File: src/rtl/microsequencer_pkg.sv
`default_nettype none
// ============================================================================
// Module      : microsequencer_pkg
// Description : Shared constants for the microsequencer and the microcode ROM.
//               Holds the microinstruction codes, the field widths and the
//               contents of the three fixed dispatch tables.
// Revision    : 1.0 - initial release
// ============================================================================
package microsequencer_pkg;

  localparam int STATE_W = 4;
  localparam int MICRO_W = 4;
  localparam int SYM_W   = 2;
  localparam int SEL_W   = 2;

  // Every code from 5 up is illegal and sends the sequencer back to start.
  typedef enum logic [MICRO_W-1:0] {
    OP_NEXT    = 4'd0,
    OP_DISP1   = 4'd1,
    OP_DISP2   = 4'd2,
    OP_DISP3   = 4'd3,
    OP_RESTART = 4'd4
  } micro_op_e;

  // Dispatch tables D1/D2/D3, selected by sel = 1/2/3 and indexed by sym.
  // sel = 0 is not a dispatch and returns state 0.
  function automatic logic [STATE_W-1:0] dispatch_target(
    input logic [SEL_W-1:0] sel,
    input logic [SYM_W-1:0] sym
  );
    logic [STATE_W-1:0] t;
    case ({sel, sym})
      4'b01_00: t = 4'd4;
      4'b01_01: t = 4'd5;
      4'b01_10: t = 4'd6;
      4'b01_11: t = 4'd10;
      4'b10_00: t = 4'd11;
      4'b10_01: t = 4'd12;
      4'b10_10: t = 4'd0;
      4'b10_11: t = 4'd0;
      4'b11_00: t = 4'd7;
      4'b11_01: t = 4'd8;
      4'b11_10: t = 4'd9;
      4'b11_11: t = 4'd0;
      default:  t = 4'd0;
    endcase
    return t;
  endfunction

endpackage
`default_nettype wire

File: src/rtl/microsequencer_dispatch_rom.sv
`default_nettype none
// ============================================================================
// Module      : microsequencer_dispatch_rom
// Description : Combinational dispatch table lookup: table select plus input
//               symbol in, target state out.
// Revision    : 1.0 - initial release
// ============================================================================
module microsequencer_dispatch_rom
  import microsequencer_pkg::*;
(
  input  logic [SEL_W-1:0]   table_sel,
  input  logic [SYM_W-1:0]   sym,
  output logic [STATE_W-1:0] target
);

  // Pure table lookup; the contents live in the shared package.
  always_comb begin
    target = dispatch_target(table_sel, sym);
  end

endmodule
`default_nettype wire

File: src/rtl/microsequencer.sv
`default_nettype none
// ============================================================================
// Module      : microsequencer
// Description : Next-state stage of the microprogrammed controller. Holds the
//               state register addressing the microcode ROM, decodes the
//               returned microinstruction and consumes input symbols through
//               a valid/ready handshake on dispatch steps.
// Revision    : 1.0 - initial release
// ============================================================================
module microsequencer
  import microsequencer_pkg::*;
#(
  parameter int                 CNT_W       = 8,
  parameter logic [STATE_W-1:0] START_STATE = 4'd0
) (
  input  logic               clk,
  input  logic               reset,
  input  logic [MICRO_W-1:0] micro_in,
  output logic [STATE_W-1:0] state,
  input  logic [SYM_W-1:0]   sym,
  input  logic               sym_valid,
  output logic               sym_ready,
  output logic               done,
  output logic               err,
  output logic [CNT_W-1:0]   sym_count
);

  logic [STATE_W-1:0] state_q, state_d;
  logic               done_q, done_d;
  logic               err_q, err_d;
  logic [CNT_W-1:0]   sym_count_q, sym_count_d;
  logic [STATE_W-1:0] disp_target;
  logic               is_dispatch;

  // The low two bits of a dispatch code (1/2/3) directly select the table.
  microsequencer_dispatch_rom u_dispatch_rom (
    .table_sel (micro_in[SEL_W-1:0]),
    .sym       (sym),
    .target    (disp_target)
  );

  // Decode the microinstruction into next state, flags and handshake.
  always_comb begin
    state_d     = state_q;
    done_d      = 1'b0;
    err_d       = err_q;
    sym_count_d = sym_count_q;
    is_dispatch = 1'b0;
    case (micro_in)
      OP_NEXT: begin
        state_d = state_q + 4'd1;
      end
      OP_DISP1, OP_DISP2, OP_DISP3: begin
        is_dispatch = 1'b1;
        // Without a valid symbol the step stalls with the state held.
        if (sym_valid) begin
          state_d = disp_target;
          if (sym_count_q != {CNT_W{1'b1}}) begin
            sym_count_d = sym_count_q + CNT_W'(1);
          end
        end
      end
      OP_RESTART: begin
        state_d = START_STATE;
        done_d  = 1'b1;
      end
      default: begin
        state_d = START_STATE;
        err_d   = 1'b1;
      end
    endcase
    // Ready is suppressed under reset so a symbol offered then is not taken.
    sym_ready = is_dispatch & ~reset;
  end

  // State register, registered done pulse, sticky error and symbol counter.
  always_ff @(posedge clk) begin
    if (reset) begin
      state_q     <= START_STATE;
      done_q      <= 1'b0;
      err_q       <= 1'b0;
      sym_count_q <= '0;
    end else begin
      state_q     <= state_d;
      done_q      <= done_d;
      err_q       <= err_d;
      sym_count_q <= sym_count_d;
    end
  end

  assign state     = state_q;
  assign done      = done_q;
  assign err       = err_q;
  assign sym_count = sym_count_q;

endmodule
`default_nettype wire

File: config.mk
export PLATFORM = asap7
export DESIGN_NAME = microsequencer
export DESIGN_NICKNAME = d
export VERILOG_FILES = /design/src/rtl/microsequencer_pkg.sv /design/src/rtl/microsequencer_dispatch_rom.sv /design/src/rtl/microsequencer.sv
export SDC_FILE = /design/constraint.sdc
export NUM_CORES = 1
export LEC_CHECK = 0
export BUFFER_PORTS_ARGS = -buffer_cell BUFx2_ASAP7_75t_R
export CAP_MARGIN = 30
export CORE_UTILIZATION = 50
export CORNER = WC
export DETAILED_ROUTE_END_ITERATION = 6
export GPL_ROUTABILITY_DRIVEN = 1
export HOLD_SLACK_MARGIN = 2.0
export PLACE_DENSITY = 0.77
export SLEW_MARGIN = 0
export SYNTH_ARGS = -nofsm -noshare
export SYNTH_HDL_FRONTEND = slang
export SYNTH_SLANG_ARGS = --single-unit
File: constraint.sdc
# times in ps, capacitances in fF
create_clock -name clk -period 520 [get_ports clk]
set_clock_uncertainty 20 [all_clocks]
set_input_delay 52 -clock clk [delete_from_list [all_inputs] [get_ports clk]]
set_output_delay 52 -clock clk [all_outputs]
set_load 1 [all_outputs]
======== After elaboration in Yosys (flattened, before gate mapping) ========
Memory sizes are Yosys's and may differ from the RTL's.
Cells that the tools add are included.
word-level totals
  bits in registers ....................... 14
  memory bits (read-only) ................. 64
  bits of input ports ..................... 9
  output and inout port bits .............. 15
  word-level logic and storage cells ...... 23
  memories ................................ 1
operators by class
  $add $sub $neg .......................... 2
  eq/ne operators ......................... 6
  mux-type cells .......................... 4
  bitwise operators ....................... 2
  reduce and logical (&&, ||, !) cells .... 4
memories
  memory            words  bits a word  read ports  clocked after memory_dff  wr ports  RTL line                  text
  (name not given)  16     4            1           0                         0         microsequencer_pkg.sv:32  case ({sel, sym})
operators by type and width
  cell                 number
  $add 8x1->8 const B  1
  $eq 4x2->1 const B   2
  $ne 8x8->1 const B   1
  $pmux 4 s2           1
  $reduce_or 5->1      1
  $add 4x1->4 const B  1
  $eq 4x1->1 const B   1
  $eq 4x3->1 const B   1
  $logic_not 4->1      1
  $mux 4               1
  $reduce_and 3->1     1
  $reduce_or 3->1      1
  $mux 1               2
  $ne 2x2->1 const B   1
  $and 1x1->1          1
  $not 1->1            1

======== Longest topological paths before layout ========
  depth in word-level cells ............... 4
  mapped depth ............................ 7
  mapped depth without buffers ............ 4

======== Cells and area by module ========
Synthesis repeated with hierarchy kept, for this count alone.
second synthesis, totals
  cells, all modules ...................... 117
  area total of the unflattened synthesis .. 13.836 sq um
modules (own cells, without submodules)
  module                       instances  cells an instance  area an instance (sq um)  sequential area each (sq um)
  microsequencer               1          99                 12.276                    4.082
  microsequencer_dispatch_rom  1          18                 1.560                     0.000

======== Worst setup path before layout ========
No wires, ideal clock.
  path type ............................... register to register
  start point ............................. reg sym_count_q[2] (netlist: sym_count[2])
  end point ............................... reg sym_count_q[5] (netlist: sym_count[5])
  setup time .............................. 7.9 ps
  arrival time ............................ 390.3 ps
  data required time ...................... 492.1 ps
  path slack .............................. 101.8 ps
  stages on the path, launching flop included .. 6
  buffers on the path ..................... 1
  clock period less this slack ............ 418.2 ps
  cell sequence ........................... DFFHQNx1 -> OR4x1 -> OR4x1 -> OR4x1 -> OA211x2 -> BUFx6f
between the ends
  word-level cells in the longest chain between the ends .. 2
  elaborated cells between the ends (all ways) .. 3
  classes of those cells .................. add/sub: 1; eq/ne: 1; reduce/logical: 1
ends and longest elaborated chain
  element                                              RTL line              text
  start: declaration                                   microsequencer.sv:31  logic [CNT_W-1:0] sym_count_q, sym_count_d;
  start signal: assignment                             microsequencer.sv:87  sym_count_q <= sym_count_d;
  branches (longest 2 deep; another with $add 8x1->8)  --
Several ways; the timed one is not identified.
A chain may end at the register's enable or synchronous reset.

======== Final worst setup path ========
Ends and elaborated chain as after synthesis.

==> run_results.csv <==
group,metric,value,unit
grt,grt_pass1_vias,992,
critical_path,endpoint_kind,"flop",
outcome,status,"finished clean",
clock_tree,cts_buffers,3,
yosys,synth_compound_area_share,26.42,%
die,die_w,7.168,um
yosys,synth_xor_area_share,0,%
yosys,yosysUniqueCellTypes,24,
drt,dr.pass1.iters,2,
finish,antennaDiodeCount,0,
die,ioPinCount,24,
yosys,synth_comb_area_leader,"simple AND/OR/NAND/NOR gates",
grt,gr-total-overflow,0,
clock_tree,clk_path_buf_depth,2,
power,power.density,3106,nW/um^2
drt,via_count,1061,
power,power.net_switching,0.01278,mW
critical_path,path_max_fanout,5,
power,p_int,0.03662,mW
sta,tightestPinTransition,97.43,ps
yosys,synth_common_cells,"INVx1 (22), DFFHQNx1 (14), AND3x1 (9), NOR2x1 (9), OA211x2 (8)",
drt,ant_nets,0,
yosys,synth_fa_ha_area_share,0,%
yosys,netlist_instances,117,
power,p_comb_share,16.7,%
sta,maxSlewViolCount,0,
finish,drive_above_1_share,37.14,%
placement,hpwl,194.4,um
yosys,avgSynthCellArea,0.1141,um^2
yosys,synthesis.area,13.36,um^2
power,clockPowerShare,30.9,%
die,die-area,51.38,um^2
yosys,synth_top_area_share,30.57,%
die,dieHeight,7.168,um
drt,routed_wl,244,um
clock_tree,clk_pin_slew_worst_paths,41,ps
critical_path,start_kind,"flop",
critical_path,r2r_setup_slack,111,ps
yosys,synth_area_leaders,"DFFHQNx1 (31%), INVx1 (7.2%), OA211x2 (7.0%)",
run,maxCapViolations,0,
power,p_leak,193.4,nW
clock_tree,clock_sinks,14,
sta,fin_crit,409.1,ps
yosys,ys.flop_type,"DFFHQNx1",
sta,hold_violations,0,
power,power,0.04959,mW
yosys,synth_nets,126,
power,sw_frac_of_total,25.77,%
critical_path,worstSetupPathType,"reg -> reg",
finish,syn2layout_area_growth,19.54,%
sta,setup_viol,0,
drt,drt-wirelength-per-cell,1.386,um
sta,timing.hold.ws,13.36,ps
yosys,ys.warnings.count,1,
die,start_util,53.57,%
sta,rsz0062_at_grt,"false",
yosys,synth_most_common_cell,"INVx1",
sta,fmax,2445,MHz
sta,tns,0,ps
drt,wl_m2,97,um
critical_path,cp.arrival,450,ps
clock_tree,cts_post_setup_buffers_inserted,0,
grt,track_usage,6.146,%
clock_tree,cts_root_buffer,"BUFx2",
worst_hold_path,hp-class,"in -> reg",
finish,multi_input_area,7.713,um^2
yosys,yosysTopAreaCell,"DFFHQNx1",
sta,fin_crit_sh,78.67,%
placement,gp_congestion,0.4882,
yosys,ys_seq_elements,14,
die,rows,18,
yosys,yosys.area_share.simple,31.33,%
yosys,ys_seq_area_share,30.57,%
placement,io_buffer_count,23,
die,fp.coreArea,24.93,um^2
critical_path,cp.required,561,ps
drt,dr_wl_m4,27,um
clock_tree,insertion_delay,63,ps
clock_tree,cts_tree,"done",
yosys,synthArstFlopShare,0,%
clock_tree,htreeDepth,1,
power,seqPwrFrac,52.4,%
finish,nets,150,
sta,slew_headroom,69.55,%
grt,grt_max_degree,11,
finish,regArea,4.082,um^2
finish,n_fill_cell,148,
drt,drc,0,
grt,grt_pass1_wl,410,um
power,vdd_ir_drop_max,2.007,mV
drt,wl_m3,109,um
drt,drt_iter0_drc,7,
finish,final_core_util,64.04,%
drt,via_per_inst,6.028,
==> registers in the layout, summed over array words and instances, names as in the netlist <==
signal     cells
err            1
state          4
sym_count      8
done           1
==> critical path, cell delays in order (launching register included) <==
cell and delay [ps]:
DFFHQNx1 105, OR4x1 85, OR4x1 81, OR4x1 61, OA211x2 54
==> layout by cell type, fill, tap and decap left out <==
| cell type | count |
|---|---|
| AND3x1 | 9 |
| OR3x1 | 6 |
| OR4x1 | 7 |
| OA211x2 | 8 |
| NAND2x1 | 3 |
| OR2x4 | 1 |
| BUFx2 | 28 |
| DFFHQNx1 | 14 |
| OR2x2 | 4 |
| AND4x1 | 2 |
| OR5x1 | 1 |
| OR4x2 | 1 |
| OAI21x1 | 3 |
| BUFx4f | 1 |
| INVx1 | 22 |
| AND2x2 | 1 |
| OA21x2 | 6 |
| AO21x1 | 5 |
| AND5x1 | 1 |
| AOI21x1 | 5 |
| AOI211x1 | 1 |
| OA31x2 | 2 |
| NOR2x1 | 9 |
==> power by group through the flow <==
| stage | logic [mW] | registers [mW] | clock network (mW) |
|---|---|---|---|
| 3_5_place_dp | 0.00810 | 0.0270 | 0 |
| 2_1_floorplan | 0.00605 | 0.0270 | 0 |
| 5_1_grt | 0.00879 | 0.0260 | 0.0164 |
| 3_3_place_gp | 0.00805 | 0.0270 | 0 |
| 4_1_cts | 0.00832 | 0.0260 | 0.0157 |
| 6_report | 0.00829 | 0.0260 | 0.0153 |
==> area by class of cell <==
cell class	instances	area share [%]
inverters	22	6.027
flip-flops and latches	14	25.57
well taps	36	6.575
multi-input cells	75	48.31
repair buffers	25	11.42
clock buffers	4	2.100
==> worst paths after layout <==
path,start,to,cells past startpoint
hold reg to reg,sym_count[7],sym_count[7],1
setup / recovery,sym_count[2],sym_count[5],4
hold / removal,micro_in[2],done,4
setup reg to reg,sym_count[2],sym_count[5],4
==> layer usage <==
metal / share of wire (%) / up-vias / track usage, %
M5: 4.1 / 0 / 2.282
M1: - / 450 / -
M6: 0 / 0 / 0
M2: 40 / 533 / 13.58
M3: 45 / 61 / 11.01
M4: 11 / 17 / 3.474
M7: 0 / - / 0
==> repair_timing <==
item | CTS | global route
endpoints found under the hold margin | 3 | 0
gates resized for setup | 0 | 0
hold buffers | 2 | 0
==> per-stage QoR <==
stage	area, um^2	std cells	setup WS, ps
6_report	15.97	176	110.9
5_1_grt	15.97	176	103.8
4_1_cts	15.97	176	113.8
3_5_place_dp	15.48	170	114.6
3_3_place_gp	15.48	170	120.9
2_1_floorplan	13.36	117	101.8
==> cells by family after synthesis <==
kind of cell / count (synthesis)
simple gates: 45
buf+inv: 28
compound gates: 30
flops: 14
Power figures use the tool's default switching activity.
